===== src/rtl/otter_io_timer.sv =====
// rtl/otter_io_timer.sv - OTTER memory-mapped I/O block: switches, LEDs and a prescaled compare timer
// Register window at BASE_ADDR with combinational read-back and a one-cycle interrupt pulse on match.
module otter_io_timer #(
  parameter logic [31:0] BASE_ADDR = 32'h1100_0000
) (
  input  logic        CLK,
  input  logic        RESET,
  input  logic [31:0] IOBUS_ADDR,
  input  logic [31:0] IOBUS_OUT,
  input  logic        IOBUS_WR,
  output logic [31:0] IOBUS_IN,
  input  logic [15:0] SWITCHES,
  output logic [15:0] LEDS,
  output logic        INTR
);

  localparam logic [2:0] OFF_SW   = 3'd0;
  localparam logic [2:0] OFF_LED  = 3'd1;
  localparam logic [2:0] OFF_CTRL = 3'd2;
  localparam logic [2:0] OFF_CMP  = 3'd3;
  localparam logic [2:0] OFF_CNT  = 3'd4;
  localparam logic [2:0] OFF_STAT = 3'd5;
  localparam logic [2:0] OFF_PRE  = 3'd6;

  logic [15:0] led_q, led_d;
  logic [2:0]  ctrl_q, ctrl_d;
  logic [31:0] cmp_q, cmp_d;
  logic [31:0] cnt_q, cnt_d;
  logic [15:0] pre_q, pre_d;
  logic [15:0] pcnt_q, pcnt_d;
  logic        match_q, match_d;
  logic        intr_q, intr_d;
  logic [15:0] sw_meta_q, sw_sync_q;

  logic       hit, wr_en, tick, cnt_eq, match_evt;
  logic       wr_led, wr_ctrl, wr_cmp, wr_cnt, wr_stat, wr_pre;
  logic [2:0] offset;

  // Byte lane bits are don't-care; the window is word addressed.
  wire unused_addr_bits = ^IOBUS_ADDR[1:0];

  assign hit    = (IOBUS_ADDR[31:5] == BASE_ADDR[31:5]);
  assign offset = IOBUS_ADDR[4:2];
  assign wr_en  = IOBUS_WR && hit;

  assign wr_led  = wr_en && (offset == OFF_LED);
  assign wr_ctrl = wr_en && (offset == OFF_CTRL);
  assign wr_cmp  = wr_en && (offset == OFF_CMP);
  assign wr_cnt  = wr_en && (offset == OFF_CNT);
  assign wr_stat = wr_en && (offset == OFF_STAT);
  assign wr_pre  = wr_en && (offset == OFF_PRE);

  assign tick      = ctrl_q[0] && (pcnt_q == pre_q);
  assign cnt_eq    = (cnt_q == cmp_q);
  // A CPU write to CNT discards the coincident tick, including its match.
  assign match_evt = tick && cnt_eq && !wr_cnt;

  always_comb begin
    led_d   = led_q;
    ctrl_d  = ctrl_q;
    cmp_d   = cmp_q;
    cnt_d   = cnt_q;
    pre_d   = pre_q;
    pcnt_d  = pcnt_q;
    match_d = match_q;
    intr_d  = match_evt && ctrl_q[2];

    if (wr_led)  led_d  = IOBUS_OUT[15:0];
    if (wr_ctrl) ctrl_d = IOBUS_OUT[2:0];
    if (wr_cmp)  cmp_d  = IOBUS_OUT;
    if (wr_pre)  pre_d  = IOBUS_OUT[15:0];

    if (!ctrl_q[0] || tick || wr_pre || wr_cnt) begin
      pcnt_d = 16'd0;
    end else begin
      pcnt_d = pcnt_q + 16'd1;
    end

    if (wr_cnt) begin
      cnt_d = IOBUS_OUT;
    end else if (tick) begin
      cnt_d = (cnt_eq && ctrl_q[1]) ? 32'd0 : cnt_q + 32'd1;
    end

    // Set beats clear when both land on the same edge.
    if (match_evt) begin
      match_d = 1'b1;
    end else if (wr_stat && IOBUS_OUT[0]) begin
      match_d = 1'b0;
    end
  end

  always_ff @(posedge CLK or posedge RESET) begin
    if (RESET) begin
      led_q     <= 16'd0;
      ctrl_q    <= 3'd0;
      cmp_q     <= 32'd0;
      cnt_q     <= 32'd0;
      pre_q     <= 16'd0;
      pcnt_q    <= 16'd0;
      match_q   <= 1'b0;
      intr_q    <= 1'b0;
      sw_meta_q <= 16'd0;
      sw_sync_q <= 16'd0;
    end else begin
      led_q     <= led_d;
      ctrl_q    <= ctrl_d;
      cmp_q     <= cmp_d;
      cnt_q     <= cnt_d;
      pre_q     <= pre_d;
      pcnt_q    <= pcnt_d;
      match_q   <= match_d;
      intr_q    <= intr_d;
      sw_meta_q <= SWITCHES;
      sw_sync_q <= sw_meta_q;
    end
  end

  always_comb begin
    IOBUS_IN = 32'd0;
    if (hit) begin
      case (offset)
        OFF_SW:   IOBUS_IN = {16'd0, sw_sync_q};
        OFF_LED:  IOBUS_IN = {16'd0, led_q};
        OFF_CTRL: IOBUS_IN = {29'd0, ctrl_q};
        OFF_CMP:  IOBUS_IN = cmp_q;
        OFF_CNT:  IOBUS_IN = cnt_q;
        OFF_STAT: IOBUS_IN = {31'd0, match_q};
        OFF_PRE:  IOBUS_IN = {16'd0, pre_q};
        default:  IOBUS_IN = 32'd0;
      endcase
    end
  end

  assign LEDS = led_q;
  assign INTR = intr_q;

endmodule

===== config.mk =====
export PLATFORM = asap7
export DESIGN_NAME = otter_io_timer
export DESIGN_NICKNAME = d
export VERILOG_FILES = /design/src/rtl/otter_io_timer.sv
export SDC_FILE = /design/constraint.sdc
export NUM_CORES = 1
export LEC_CHECK = 0
export BUFFER_PORTS_ARGS = -buffer_cell BUFx2_ASAP7_75t_R
export CAP_MARGIN = 20
export CORE_ASPECT_RATIO = 1.1
export CORE_MARGIN = 1
export CORE_UTILIZATION = 35
export CORNER = TC
export DETAILED_ROUTE_END_ITERATION = 10
export PLACE_DENSITY = 0.6
export SYNTH_ARGS = -nofsm -noshare
export SYNTH_HDL_FRONTEND = slang
export SYNTH_SLANG_ARGS = --single-unit

===== constraint.sdc =====
# times in ps, capacitances in fF
create_clock -name CLK -period 1115 [get_ports CLK]
set_input_delay 223 -clock CLK [delete_from_list [all_inputs] [get_ports CLK]]
set_output_delay 223 -clock CLK [all_outputs]
set_load 5 [all_outputs]

### After elaboration in Yosys (flattened, before gate mapping)

Index checks and enable logic that the tools add are counted.

* register bits after elaboration: 149
* bits in latches: 0
* memory bits (writable): 0
* memory bits (read-only): 0
* input bits: 83
* output and inout port bits: 49
* logic and storage cells: 50
* memories kept: 0

* add/subtract/negate cells: 2
* $mul: 0
* div/mod/pow operators: 0
* $lt $le $gt $ge: 0
* eq/ne operators: 9
* shifts and indexed selects: 0
* mux-type cells: 8
* bitwise logic cells: 0
* reduce and logical (&&, ||, !) cells: 21

Operators with widths (number)
* $pmux 32 s7: 1
* $mux 32: 4
* $add 32x1->32 const B: 1
* $eq 32x32->1: 1
* $eq 27x24->1 const B: 1
* $add 16x1->16 const B: 1
* $eq 16x16->1: 1
* $mux 16: 1
* $logic_and 1x1->1: 13
* $eq 3x3->1 const B: 3
* $eq 3x2->1 const B: 2
* $reduce_bool 2->1: 2
* $eq 3x1->1 const B: 1
* $logic_not 3->1: 1
* $logic_or 1x1->1: 3
* $logic_not 1->1: 2
* $mux 1: 2

### Depth between registers and ports, before layout

Gate-level depths: netlist (run 1).

* word-level depth: 6
* gate-level depth with buffers: 10
* gate-level depth less buffers: 8

### Worst setup path before layout (run 1)

No wires, ideal clock.

* path kind: input-to-output
* start point: input port IOBUS_ADDR[5]
* end point: output port IOBUS_IN[10]
* data arrival time: 479.4 ps
* required time: 892.0 ps
* path slack: 412.6 ps
* stages on the path: 7
* buffers on the path: 2
* cell sequence: OR4x1 > OR5x1 > OR3x2 > OR2x2 > BUFx2 > BUFx2 > NOR2x1

* longest elaborated chain between the ends: 2

Ends and longest elaborated chain
* from (decl): line 8 `input logic [31:0] IOBUS_ADDR,`
* $eq 27x24->1: line 42 `assign hit = (IOBUS_ADDR[31:5] == BASE_ADDR[31:5]);`
* $mux 32: line 121 `if (hit) begin`
* to (decl): line 11 `output logic [31:0] IOBUS_IN,`

Every way passes these cells.

### Worst setup path in the final report (run 1)

* start point: input port IOBUS_ADDR[2]
* end point: output port IOBUS_IN[7]

* longest elaborated chain between the ends: 3
* elaborated cells on any way between the ends: 9
* those cells by class: 6 x eq/ne; 2 x mux; 1 x reduce/logical

Ends and longest elaborated chain
* $eq 3x3->1 (tied with other cells): line 122 `case (offset)`
* $pmux 32 s7 (*): line 122
* $mux 32 (*): line 121

Mark *: on every way between the ends. The rest lies on a longest branch, timed or not.

==> run summary, run 1 <==
RUN STATUS
------------------------------------------------------------------------------------------------------
Result of the run ....................................................................... complete, no violations

CELLS AND AREA
------------------------------------------------------------------------------------------------------
Share of cells above drive strength 1 ...................................................       37.18%
Antenna cell count ......................................................................            0
Post-synthesis to final-layout area growth ..............................................       18.23%
Final Util ..............................................................................       41.93%
Net count reported at finish ............................................................         1162
Post-route cell area ....................................................................   145.2 um^2
Final cell count without fillers ........................................................         1236

DIE
------------------------------------------------------------------------------------------------------
Number of I/O pins ......................................................................          132
Floorplan core area .....................................................................   346.4 um^2
Height of the die .......................................................................     21.65 um
Die area ................................................................................   430.0 um^2
Number of core rows .....................................................................           72
Die W ...................................................................................     19.86 um
Initial standard-cell utilization of the core ...........................................       35.46%

WORST SETUP PATH
------------------------------------------------------------------------------------------------------
Setup slack on the worst flop-to-flop path ..............................................       654 ps
R2r startpoint ..........................................................................     cnt_q[1]
Crit. End Element .......................................................................  output port
Highest-delay cell along the critical path .............................................. NAND2x1_ASAP7_75t_R
Family of cells with the greatest summed delay on the critical path ..................... buffers and inverters
Crit path largest cell delay ............................................................        85 ps
Data required time at the worst endpoint ................................................       892 ps
CP arrival ..............................................................................       577 ps
Launching element type of the critical path .............................................    input pin
Worst-path fanout max ...................................................................           23
Worst path bufs/invs ....................................................................            3
Register-to-Register Path Depth .........................................................            7
Crit Path Category ...................................................................... input pin to output port
Reg-to-Reg End ..........................................................................    cnt_q[22]
Dominant cell type by count on the critical path ........................................ BUFx2_ASAP7_75t_R
Worst path cell trace ................................................................... BUFx2, INVx1, NAND2x1, OA22x2, OA222x2, NOR2x1, BUFx2

YOSYS
------------------------------------------------------------------------------------------------------
Xor/xnor share of the synthesized area ..................................................       6.266%
Adder-Cell Fraction of Synth Area .......................................................           0%
Top post-synthesis cells by count ....................................................... DFFASRHQNx1_ASAP7_75t_R (149), OA21x2_ASAP7_75t_R (90), INVx1_ASAP7_75t_R (85)
Synth top area cells .................................................................... DFFASRHQNx1_ASAP7_75t_R (46%), OA21x2_ASAP7_75t_R (7.5%), NAND2x1_ASAP7_75t_R (5.8%), XNOR2x2_ASAP7_75t_R (4.7%), OA22x2_ASAP7_75t_R (4.0%)
Count of unique library cells instantiated by Yosys .....................................           33
Synthesized flop and latch total ........................................................          149
Portion of synthesized cell area occupied by the leading cell type ......................       45.98%
Combinational family with the most area after synthesis ................................. compound AO/OA/AOI/OAI gates
Synthesized instance count ..............................................................          826
Dominant cell by count in the synthesized netlist ....................................... DFFASRHQNx1_ASAP7_75t_R
Post-Synthesis Mean Instance Area .......................................................  0.1487 um^2
Share of synthesized area occupied by flip-flops and latches ............................       45.98%
Simple-gate share of the synthesized area ...............................................       19.78%
Leading area contributor after synthesis ................................................ DFFASRHQNx1_ASAP7_75t_R
Async SR Flop Fraction ..................................................................       100.0%
Primary FF master, synth ................................................................ DFFASRHQNx1_ASAP7_75t_R
Fraction of the mapped netlist area in compound gates ...................................       22.05%
Synth Warn # ............................................................................            1
Syn Std Cell Area .......................................................................   122.9 um^2

POWER
------------------------------------------------------------------------------------------------------
Relative contribution of sequential cells to total power ................................        40.7%
Total power .............................................................................    0.2890 mW
Maximum vdd drop ........................................................................    0.9068 mV
Logic gate share of total power .........................................................         8.5%
Power Density ........................................................................... 1990 nW/um^2
Share of total power consumed by net switching ..........................................       29.18%
Internal power contribution .............................................................    0.2046 mW
Pleak ...................................................................................     118.4 nW
Clock share of power ....................................................................        50.8%
Psw .....................................................................................   0.08432 mW

STA
------------------------------------------------------------------------------------------------------
Pin slew with the least headroom to its limit ...........................................     220.7 ps
Final-layout setup total negative slack .................................................         0 ps
Time the final worst path needs with I/O delays and setup ...............................     799.5 ps
Smallest setup slack after layout .......................................................     315.5 ps
Max Transition Viols Final ..............................................................            0
Final count of hold timing violations ...................................................            0
RSZ-0062 raised after global routing ....................................................           no
Fin crit share ..........................................................................       71.71%
Highest attainable clock frequency ......................................................     1251 MHz
Final-report setup violation count ......................................................            0
Worst hold-check slack ..................................................................     42.51 ps
Clock Skews .............................................................................     7.430 ps
Relative slew margins ...................................................................       31.03%

RUN
------------------------------------------------------------------------------------------------------
Number of maximum-capacitance constraint violations .....................................            0

CLOCKING
------------------------------------------------------------------------------------------------------
Later-pin clock latency in the skew report ..............................................        87 ps
Depth of the CTS H-tree .................................................................            4
Clock transition at the register clock pins on the worst setup and hold paths after CTS .        18 ps
CTS root buffer ......................................................................... BUFx4_ASAP7_75t_R
Count of buffers added by post-CTS timing repair for setup ..............................            0
Post-CTS Hold Buffers ...................................................................            0
Number of sinks driven by the clock tree ................................................          149
CTS Buf Count ...........................................................................           17
Resized cells post-CTS ..................................................................            0
CTS tree ................................................................................        built
Maximum clock path buffer count .........................................................            2

ROUTE
------------------------------------------------------------------------------------------------------
DRC marker count from the first detailed-route iteration ................................          150
DR DRC count ............................................................................            0
Drt pass-1 iters ........................................................................            4
Total wire length after detailed routing ................................................      3063 um
Antenna Nets Post-Route .................................................................            0
Detailed-route wire length per cell .....................................................     2.478 um
Total vias in the final route ...........................................................         9037
Detail-routed via count per cell ........................................................        7.311

PLACEMENT
------------------------------------------------------------------------------------------------------
HPWL after detailed placement ...........................................................      2234 um
Post-placement cell area ................................................................   140.0 um^2
Post-placement worst setup slack ........................................................     313.2 ps
Global placement routability congestion .................................................       0.5748
Port-buffer cells .......................................................................          129
Placed instance count ...................................................................         1204

GLOBAL ROUTING
------------------------------------------------------------------------------------------------------
M2 Resource Use GR ......................................................................       20.17%
Remaining global-route overflow .........................................................            0
GR peak layer ...........................................................................           M2
Gr usage total ..........................................................................       8.745%
Largest net degree at the start of global routing .......................................           88
Wire length of the first global-routing pass ............................................      4586 um
GRT M3 Usage ............................................................................       17.97%
M4 track demand over resource ...........................................................       2.158%
Number of global-route vias before repair ...............................................         8196

MIN PATH
------------------------------------------------------------------------------------------------------
Worst Hold Path Cells ...................................................................            1
Worst min-delay path category ........................................................... flip-flop to flip-flop
Worst min-delay path endpoint ........................................................... sw_sync_q[7]
Launch instance of the worst min-delay path ............................................. sw_meta_q[7]

-- cell families (layout without fill, tap and decap cells) --
| logic type | after synthesis | count (layout) |
|---|---|---|
| buf+inv | 133 | 251 |
| xor+xnor | 48 | 48 |
| simple gates | 266 | 266 |
| other cells | 1 | 149 |
| compound gates | 229 | 229 |
| flops | 149 | 149 |
-- final cells by class --
cell class                 count  area, um^2
tie                          149       6.517
fill                        1767       201.2
clock buffer                  20       3.922
tap                          144       4.199
timing repair buffer         134       9.900
inverter                      85       3.762
clock inverter                12       1.371
multi-input combinational    543       59.09
sequential                   149       56.48
-- cell usage in the layout, fill, tap and decap left out, types with 4 or more instances in the layout --
cell                     count
DFFASRHQNx1_ASAP7_75t_R    149
TIEHIx1_ASAP7_75t_R        149
BUFx2_ASAP7_75t_R          129
OA21x2_ASAP7_75t_R          90
INVx1_ASAP7_75t_R           84
NAND2x1_ASAP7_75t_R         82
NOR2x1_ASAP7_75t_R          49
XNOR2x2_ASAP7_75t_R         36
AO21x1_ASAP7_75t_R          34
OA22x2_ASAP7_75t_R          34
OR3x1_ASAP7_75t_R           31
OR4x1_ASAP7_75t_R           21
AND2x2_ASAP7_75t_R          21
OR2x2_ASAP7_75t_R           18
AND3x1_ASAP7_75t_R          17
BUFx10_ASAP7_75t_R          17
OA222x2_ASAP7_75t_R         15
XOR2x2_ASAP7_75t_R          12
AO221x1_ASAP7_75t_R         12
OR5x1_ASAP7_75t_R            9
OAI21x1_ASAP7_75t_R          9
AO22x1_ASAP7_75t_R           8
AND4x1_ASAP7_75t_R           8
AO32x1_ASAP7_75t_R           8
OA211x2_ASAP7_75t_R          8
AND5x1_ASAP7_75t_R           6
OAI22x1_ASAP7_75t_R          5
INVx3_ASAP7_75t_R            4
INVx5_ASAP7_75t_R            4
BUFx3_ASAP7_75t_R            4
-- sequential cells by signal, indices dropped and copies added (netlist names) --
name and count:
cmp_q 32, cnt_q 32, LEDS 16, pcnt_q 16
pre_q 16, sw_meta_q 16, sw_sync_q 16, ctrl_q 3
INTR 1, match_q 1
-- metal layers --
metal,routed length [um],up-vias
M1,-,3243
M2,1186,5203
M3,1549,492
M4,226,99
M5,101,0
M6,0,0
M7,0,-
-- worst max-delay path by stage --
stage	start	end	slack, ps	cells after the start
after CTS	IOBUS_ADDR[2]	IOBUS_IN[4]	313	7
after floorplan	IOBUS_ADDR[5]	IOBUS_IN[10]	413	7
final	IOBUS_ADDR[2]	IOBUS_IN[7]	315	7
after detailed placement	IOBUS_ADDR[2]	IOBUS_IN[4]	313	7
after global placement	IOBUS_ADDR[2]	IOBUS_IN[7]	313	7
after global routing	IOBUS_ADDR[2]	IOBUS_IN[7]	293	7
-- power by group through the flow --
stage                     Combinational, mW  Sequential [mW]  Clock, mW
after floorplan                      0.0160            0.121          0
after global placement               0.0245            0.120          0
after detailed placement             0.0245            0.120          0
after CTS                            0.0246            0.118      0.148
after global routing                 0.0262            0.117      0.153
final                                0.0247            0.118      0.147
Power figures use the tool's default switching activity.
==> run 2: changes to the inputs <==
ABC_AREA = 1   (was unset)
PLACE_DENSITY = 0.61   (was 0.6)
clock period = 685 ps   (was 1115 ps; I/O delays follow)
==> run 2 against run 1 <==
Compared with the run above: cell area up 14%; worst hold slack hardly changed; critical path depth is 1 higher; clock skew down 1.0 ps; die area increased by 14%; via count rose by 6.2%; core utilization shrank 0.82 points; sequential share of layout area decreased by 4.9 points; synthesized cell count up 24%; final cell count rose by 18%; global-route usage is 0.86 points lower; routed wire length grew 3.0%.
==> run summary, run 2 <==
GLOBAL ROUTING
------------------------------------------------------------------------------------------------------
Wire length of the first global-routing pass ............................................      4889 um   +6.6%
Largest net degree at the start of global routing .......................................           96   +9.1%
Gr usage total ..........................................................................       7.886%   -0.86 points
Remaining global-route overflow .........................................................            0   unchanged
Number of global-route vias before repair ...............................................         9212   +12%

CELLS AND AREA
------------------------------------------------------------------------------------------------------
Footprint of the flip-flops and latches .................................................   56.48 um^2   unchanged
Final cell count without fillers ........................................................         1457   +18%
Top flop regs ........................................................................... cmp_q (32), cnt_q (32)
Most used cells in the layout excluding fill and tap cells .............................. NOR2x1_ASAP7_75t_R (201), DFFASRHQNx1_ASAP7_75t_R (149), TIEHIx1_ASAP7_75t_R (149)
Final Util ..............................................................................       41.11%   -0.82 points
Most common cell after layout, fill and taps aside ...................................... NOR2x1_ASAP7_75t_R
Antenna cell count ......................................................................            0   unchanged
Share of cells above drive strength 1 ...................................................       24.60%   -13 points
Post-synthesis to final-layout area growth ..............................................       16.51%
Area of combinational cells with multiple inputs ........................................   75.74 um^2   +28%
Net count reported at finish ............................................................         1371   +18%
Fillcell total ..........................................................................         2053   +16%

POWER
------------------------------------------------------------------------------------------------------
Internal power contribution .............................................................    0.3595 mW   +76%
Maximum vdd drop ........................................................................     1.477 mV   +63%
Logic gate share of total power .........................................................         9.4%   +0.9 points
Share of total power consumed by net switching ..........................................       26.89%   -2.3 points
Relative contribution of sequential cells to total power ................................        39.0%   -1.7 points
Psw .....................................................................................    0.1323 mW   +57%
Power Density ........................................................................... 2964 nW/um^2   +49%
Clock share of power ....................................................................        51.6%   +0.8 points
Total power .............................................................................    0.4919 mW   +70%
Pleak ...................................................................................     129.7 nW   +9.5%

STA
------------------------------------------------------------------------------------------------------
Final count of hold timing violations ...................................................            0   unchanged
Final-report setup violation count ......................................................            0   unchanged
Relative slew margins ...................................................................       5.700%   -25 points
Final-layout setup total negative slack .................................................         0 ps   unchanged
Pin slew with the least headroom to its limit ...........................................     301.8 ps   +81.04 ps
Highest attainable clock frequency ......................................................     1744 MHz
RSZ-0062 raised after global routing ....................................................           no
Clock Skews .............................................................................     6.433 ps   -0.9973 ps
Time the final worst path needs with I/O delays and setup ...............................     573.4 ps
Fin crit share ..........................................................................       83.70%
Smallest setup slack after layout .......................................................     111.6 ps   -203.8 ps
Max Transition Viols Final ..............................................................            0   unchanged

YOSYS
------------------------------------------------------------------------------------------------------
Simple-gate share of the synthesized area ...............................................       27.81%   +8.0 points
Combinational family with the most area after synthesis ................................. simple AND/OR/NAND/NOR gates
Xor/xnor share of the synthesized area ..................................................       8.924%   +2.7 points
Primary FF master, synth ................................................................ DFFASRHQNx1_ASAP7_75t_R
Synthesized instance count ..............................................................         1027   +24%
Synthesized flop and latch total ........................................................          149   unchanged
Leading area contributor after synthesis ................................................ DFFASRHQNx1_ASAP7_75t_R
Synth top area cells .................................................................... DFFASRHQNx1_ASAP7_75t_R (40%), NOR2x1_ASAP7_75t_R (12%), XOR2x2_ASAP7_75t_R (7.2%), NAND2x1_ASAP7_75t_R (4.6%), AO21x1_ASAP7_75t_R (4.5%)
Count of unique library cells instantiated by Yosys .....................................           34   +3.0%
Dominant cell by count in the synthesized netlist ....................................... NOR2x1_ASAP7_75t_R
Async SR Flop Fraction ..................................................................       100.0%   unchanged
Share of synthesized area occupied by flip-flops and latches ............................       39.65%   -6.3 points
Portion of synthesized cell area occupied by the leading cell type ......................       39.65%   -6.3 points
Synth Warn # ............................................................................            1   unchanged
Fraction of the mapped netlist area in compound gates ...................................       16.44%   -5.6 points
Post-Synthesis Mean Instance Area .......................................................  0.1387 um^2   -6.7%
Syn Std Cell Area .......................................................................   142.5 um^2   +16%
Top post-synthesis cells by count ....................................................... NOR2x1_ASAP7_75t_R (201), DFFASRHQNx1_ASAP7_75t_R (149), INVx1_ASAP7_75t_R (138)
Adder-Cell Fraction of Synth Area .......................................................           0%   unchanged

PLACEMENT
------------------------------------------------------------------------------------------------------
Port-buffer cells .......................................................................          129   unchanged
Post-placement worst setup slack ........................................................     116.1 ps   -197.1 ps
HPWL after detailed placement ...........................................................      2357 um   +5.5%
Global placement routability congestion .................................................       0.5662   -1.5%
Placed instance count ...................................................................         1425   +18%

ROUTE
------------------------------------------------------------------------------------------------------
Routed length on M2 .....................................................................      1249 um   +5.3%
DRC marker count from the first detailed-route iteration ................................          133   -11%
Length of routed M3 wiring ..............................................................      1612 um   +4.1%
Drt pass-1 iters ........................................................................            4   unchanged
Total wire length after detailed routing ................................................      3154 um   +3.0%
Antenna Nets Post-Route .................................................................            0   unchanged
Detail-routed via count per cell ........................................................        6.587   -9.9%
DR DRC count ............................................................................            0   unchanged
Total vias in the final route ...........................................................         9597   +6.2%
Routed wire length on M4 ................................................................       182 um   -19%
Highest Signal Layer ....................................................................           M5
Detailed-route wire length per cell .....................................................     2.165 um   -13%

CLOCKING
------------------------------------------------------------------------------------------------------
Maximum clock path buffer count .........................................................            2   unchanged
Clock transition at the register clock pins on the worst setup and hold paths after CTS .        15 ps   -3 ps
CTS tree ................................................................................        built
Resized cells post-CTS ..................................................................            0   unchanged
CTS Buf Count ...........................................................................           17   unchanged
Post-CTS Hold Buffers ...................................................................            0   unchanged
Count of buffers added by post-CTS timing repair for setup ..............................            0   unchanged
Depth of the CTS H-tree .................................................................            4   unchanged
CTS root buffer ......................................................................... BUFx4_ASAP7_75t_R
Number of sinks driven by the clock tree ................................................          149   unchanged
Later-pin clock latency in the skew report ..............................................        86 ps   about the same

MIN PATH
------------------------------------------------------------------------------------------------------
Worst Hold Path Cells ...................................................................            1   unchanged
Worst min-delay path endpoint ........................................................... sw_sync_q[13]
Launch instance of the worst min-delay path ............................................. sw_meta_q[13]
Worst min-delay path category ........................................................... flip-flop to flip-flop

DIE
------------------------------------------------------------------------------------------------------
Initial standard-cell utilization of the core ...........................................       35.29%   -0.18 points
Number of I/O pins ......................................................................          132   unchanged
Floorplan core area .....................................................................   403.7 um^2   +17%
Die area ................................................................................   491.8 um^2   +14%
Number of core rows .....................................................................           78   +8.3%
Height of the die .......................................................................     23.16 um   +7.0%
Die W ...................................................................................     21.24 um   +6.9%

WORST SETUP PATH
------------------------------------------------------------------------------------------------------
Data required time at the worst endpoint ................................................       548 ps   -344 ps
Launching element type of the critical path .............................................    input pin
R2r startpoint ..........................................................................    cnt_q[10]
Worst-path fanout max ...................................................................           14   -39%
CP arrival ..............................................................................       436 ps   -140 ps
Setup slack on the worst flop-to-flop path ..............................................       270 ps   -384 ps
Crit. End Element .......................................................................  output port
Register-to-Register Path Depth .........................................................           10   +3
Reg-to-Reg End ..........................................................................    cnt_q[18]
Crit Path Category ...................................................................... input pin to output port

RUN
------------------------------------------------------------------------------------------------------
Number of maximum-capacitance constraint violations .....................................            0   unchanged

RUN STATUS
------------------------------------------------------------------------------------------------------
Result of the run ....................................................................... complete, no violations

==> run 2: cell families after synthesis <==
family,Yosys count
other,1
buffers and inverters,190
AO/OA/AOI/OAI,209
AND/OR/NAND/NOR,399
XOR/XNOR,79
flip-flops,149
==> run 2: final cells by class <==
type | count | share of cell area [%]
Multi-Input combinational cell | 687 | 45.63
Timing Repair Buffer | 143 | 6.615
Clock buffer | 28 | 3.074
Sequential cell | 149 | 34.03
Inverter | 141 | 3.768
Clock inverter | 4 | 0.2108
Tie cell | 149 | 3.927
Tap cell | 156 | 2.741
==> run 2: per-layer routing <==
| layer | global-route usage (%) | vias up |
|---|---|---|
| M1 | - | 3658 |
| M2 | 17.51 | 5415 |
| M3 | 16.77 | 425 |
| M4 | 1.765 | 99 |
| M5 | 2.294 | 0 |
| M6 | 0 | 0 |
| M7 | 0 | - |
==> run 2: worst max-delay path by stage <==
stage / startpoint / end / cells past startpoint
2_1_floorplan: RESET / INTR / 1
3_3_place_gp: IOBUS_ADDR[4] / IOBUS_IN[7] / 8
3_5_place_dp: IOBUS_ADDR[4] / IOBUS_IN[7] / 8
4_1_cts: IOBUS_ADDR[4] / IOBUS_IN[7] / 8
5_1_grt: IOBUS_ADDR[4] / IOBUS_IN[7] / 8
6_report: IOBUS_ADDR[4] / IOBUS_IN[7] / 8
==> run 2: power by group through the flow <==
stage	logic (mW)	clock network, mW	registers [mW]
finish	0.0461	0.254	0.192
global route	0.0490	0.266	0.192
CTS	0.0461	0.258	0.192
detailed placement	0.0460	0	0.197
global placement	0.0459	0	0.197
floorplan	0.0306	0	0.198
==> run 2: stage by stage <==
step                      cell area, um^2  hold WS [ps]
final                               166.0         42.52
after global routing                166.0         44.89
after CTS                           166.0         42.65
after detailed placement            160.5         47.14
after global placement              160.5         46.65
after floorplan                     148.9         46.63
==> run 2: worst max-delay path, cell delays in order <==
cell	delay [ps]
BUFx2_ASAP7_75t_R	33
INVx1_ASAP7_75t_R	34
AND3x1_ASAP7_75t_R	101
BUFx3_ASAP7_75t_R	49
NAND2x1_ASAP7_75t_R	10
AND4x1_ASAP7_75t_R	19
NOR2x1_ASAP7_75t_R	13
BUFx2_ASAP7_75t_R	32
==> run 3: changes to the inputs <==
PLACE_DENSITY = 0.59   (was 0.61)
clock period = 560 ps   (was 685 ps; I/O delays follow)
==> run 3 against run 2 <==
Compared with the run above: total power is 22% higher; critical path type unchanged; non-clock buffer count rose by 4; combinational power rose by 23%; sequential cell count unchanged; worst setup slack worse by 49 ps; sequential share of layout area decreased by 0.063 points; sequential power rose by 22%; critical path depth did not move; largest cell class unchanged.
==> run summary, run 3 (synthesized netlist as in run 2, its figures left out) <==
RUN STATUS
------------------------------------------------------------------------------------------------------
Result of the run ....................................................................... complete, no violations

ROUTE
------------------------------------------------------------------------------------------------------
Antenna Nets Post-Route .................................................................            0   unchanged
Total vias in the final route ...........................................................         9684   +0.91%
Total wire length after detailed routing ................................................      3191 um   +1.2%
Detailed-route wire length per cell .....................................................     2.184 um   +0.90%
DRC marker count from the first detailed-route iteration ................................          171   +29%
Drt pass-1 iters ........................................................................            4   unchanged
DR DRC count ............................................................................            0   unchanged
Detail-routed via count per cell ........................................................        6.628   +0.63%

POWER
------------------------------------------------------------------------------------------------------
Maximum vdd drop ........................................................................     1.581 mV   +7.0%
Pleak ...................................................................................     130.2 nW   +0.40%
Power Density ........................................................................... 3616 nW/um^2   +22%
Internal power contribution .............................................................    0.4310 mW   +20%
Relative contribution of sequential cells to total power ................................        39.1%   about the same
Psw .....................................................................................    0.1702 mW   +29%
Logic gate share of total power .........................................................         9.5%   about the same
Clock share of power ....................................................................        51.5%   about the same
Share of total power consumed by net switching ..........................................       28.31%   +1.4 points

STA
------------------------------------------------------------------------------------------------------
Smallest setup slack after layout .......................................................     62.69 ps   -48.95 ps
Final-layout setup total negative slack .................................................         0 ps   unchanged
Pin slew with the least headroom to its limit ...........................................     283.6 ps   -18.12 ps
Relative slew margins ...................................................................       11.36%   +5.7 points
Fin crit share ..........................................................................       88.81%
Time the final worst path needs with I/O delays and setup ...............................     497.3 ps
RSZ-0062 raised after global routing ....................................................           no
Highest attainable clock frequency ......................................................     2011 MHz
Final count of hold timing violations ...................................................            0   unchanged
Clock Skews .............................................................................     6.843 ps   +0.4104 ps
Max Transition Viols Final ..............................................................            0   unchanged
Final-report setup violation count ......................................................            0   unchanged

CLOCKING
------------------------------------------------------------------------------------------------------
CTS Buf Count ...........................................................................           17   unchanged
Clock transition at the register clock pins on the worst setup and hold paths after CTS .        17 ps   +2 ps
Post-CTS Hold Buffers ...................................................................            0   unchanged
Count of buffers added by post-CTS timing repair for setup ..............................            0   unchanged
CTS tree ................................................................................        built
Later-pin clock latency in the skew report ..............................................        87 ps   about the same
Resized cells post-CTS ..................................................................            0   unchanged
CTS root buffer ......................................................................... BUFx4_ASAP7_75t_R
Number of sinks driven by the clock tree ................................................          149   unchanged
Depth of the CTS H-tree .................................................................            4   unchanged
Maximum clock path buffer count .........................................................            2   unchanged

GLOBAL ROUTING
------------------------------------------------------------------------------------------------------
Remaining global-route overflow .........................................................            0   unchanged
Largest net degree at the start of global routing .......................................           77   -20%
Gr usage total ..........................................................................       7.959%   +0.073 points
Number of global-route vias before repair ...............................................         9111   -1.1%
Wire length of the first global-routing pass ............................................      4914 um   +0.51%

CELLS AND AREA
------------------------------------------------------------------------------------------------------
Post-synthesis to final-layout area growth ..............................................       16.72%
Most used cells in the layout excluding fill and tap cells .............................. NOR2x1_ASAP7_75t_R (201), DFFASRHQNx1_ASAP7_75t_R (149), TIEHIx1_ASAP7_75t_R (149)
Final cell count without fillers ........................................................         1461   +0.27%
Post-route cell area ....................................................................   166.3 um^2   +0.18%
Net count reported at finish ............................................................         1375   +0.29%
Share of cells above drive strength 1 ...................................................       24.83%   +0.23 points
Top flop regs ........................................................................... cmp_q (32), cnt_q (32)
Most common cell after layout, fill and taps aside ...................................... NOR2x1_ASAP7_75t_R
Antenna cell count ......................................................................            0   unchanged

DIE
------------------------------------------------------------------------------------------------------
Die area ................................................................................   491.8 um^2   unchanged
Die W ...................................................................................     21.24 um   unchanged
Number of core rows .....................................................................           78   unchanged
Initial standard-cell utilization of the core ...........................................       35.29%   unchanged
Height of the die .......................................................................     23.16 um   unchanged
Floorplan core area .....................................................................   403.7 um^2   unchanged
Number of I/O pins ......................................................................          132   unchanged

WORST SETUP PATH
------------------------------------------------------------------------------------------------------
Crit. End Element .......................................................................  output port
Critical Path Source .................................................................... IOBUS_ADDR[4]
Data required time at the worst endpoint ................................................       448 ps   -100 ps
R2r startpoint ..........................................................................    pcnt_q[5]
Launching element type of the critical path .............................................    input pin
Worst-path fanout max ...................................................................           14   unchanged
Crit Path Category ...................................................................... input pin to output port
CP arrival ..............................................................................       385 ps   -51 ps

PLACEMENT
------------------------------------------------------------------------------------------------------
Placed instance count ...................................................................         1429   +0.28%
Post-placement cell area ................................................................   160.9 um^2   +0.22%
Port-buffer cells .......................................................................          129   unchanged
Post-placement worst setup slack ........................................................     68.48 ps   -47.61 ps
HPWL after detailed placement ...........................................................      2389 um   +1.3%
Global placement routability congestion .................................................       0.5543   -2.1%

MIN PATH
------------------------------------------------------------------------------------------------------
Launch instance of the worst min-delay path .............................................  SWITCHES[7]
Worst min-delay path category ........................................................... input pin to flip-flop

RUN
------------------------------------------------------------------------------------------------------
Number of maximum-capacitance constraint violations .....................................            0   unchanged

==> run 3: cell types whose count changed in the layout (fill, tap and decap cells not counted), sizes merged <==
cell  before  now
INV      145  149
==> run 3: cell type report <==
cell class,count,area [um^2]
well taps,156,4.549
repair buffers,147,11.33
clock inverters,8,0.7290
flip-flops and latches,149,56.48
multi-input cells,687,75.74
tie cells,149,6.517
clock buffers,24,4.680
fillers,2100,237.4
inverters,141,6.255
==> run 3: path summary, 6_finish.rpt <==
path	to	slack, ps	cells past startpoint
worst max register to register	cnt_q[28]	195	8
worst min register to register	sw_sync_q[12]	43	1
max in group asynchronous	pcnt_q[13]	375	3
min in group asynchronous	sw_meta_q[14]	34	2
worst min-delay path	sw_meta_q[7]	26	1
worst max-delay path	IOBUS_IN[10]	63	8
==> run 3: power groups by stage <==
| stage | Clock (mW) | Sequential, mW | Combinational (mW) |
|---|---|---|---|
| 2_1_floorplan | 0 | 0.242 | 0.0374 |
| 5_1_grt | 0.324 | 0.235 | 0.0605 |
| 3_5_place_dp | 0 | 0.241 | 0.0566 |
| 4_1_cts | 0.314 | 0.235 | 0.0568 |
| 6_report | 0.310 | 0.235 | 0.0568 |
| 3_3_place_gp | 0 | 0.241 | 0.0567 |
==> run 3: worst max-delay path: stages <==
cell and delay (ps):
BUFx2_ASAP7_75t_R 32, INVx1_ASAP7_75t_R 35, AND3x1_ASAP7_75t_R 49, BUFx3_ASAP7_75t_R 49, AOI22x1_ASAP7_75t_R 15, OA211x2_ASAP7_75t_R 42
NOR2x1_ASAP7_75t_R 11, BUFx2_ASAP7_75t_R 31
==> run 3: per-stage QoR <==
stage / util (%) / power, mW / hold slack (ps)
5_1_grt: 41.19 / 0.6191 / 18.30
3_5_place_dp: 39.85 / 0.2972 / 46.92
4_1_cts: 41.19 / 0.6053 / 20.45
6_report: 41.19 / 0.6013 / 25.58
3_3_place_gp: 39.85 / 0.2973 / 46.90
2_1_floorplan: - / 0.2794 / 46.63
==> run 3: metal layers <==
layer  share of wire, %  wire length (um)  global-route usage (%)
M3                   50              1610                   16.41
M6                    0                 0                       0
M7                    0                 0                       0
M2                   40              1264                   17.89
M5                  3.9               124                   2.574
M4                  6.0               192                   1.954
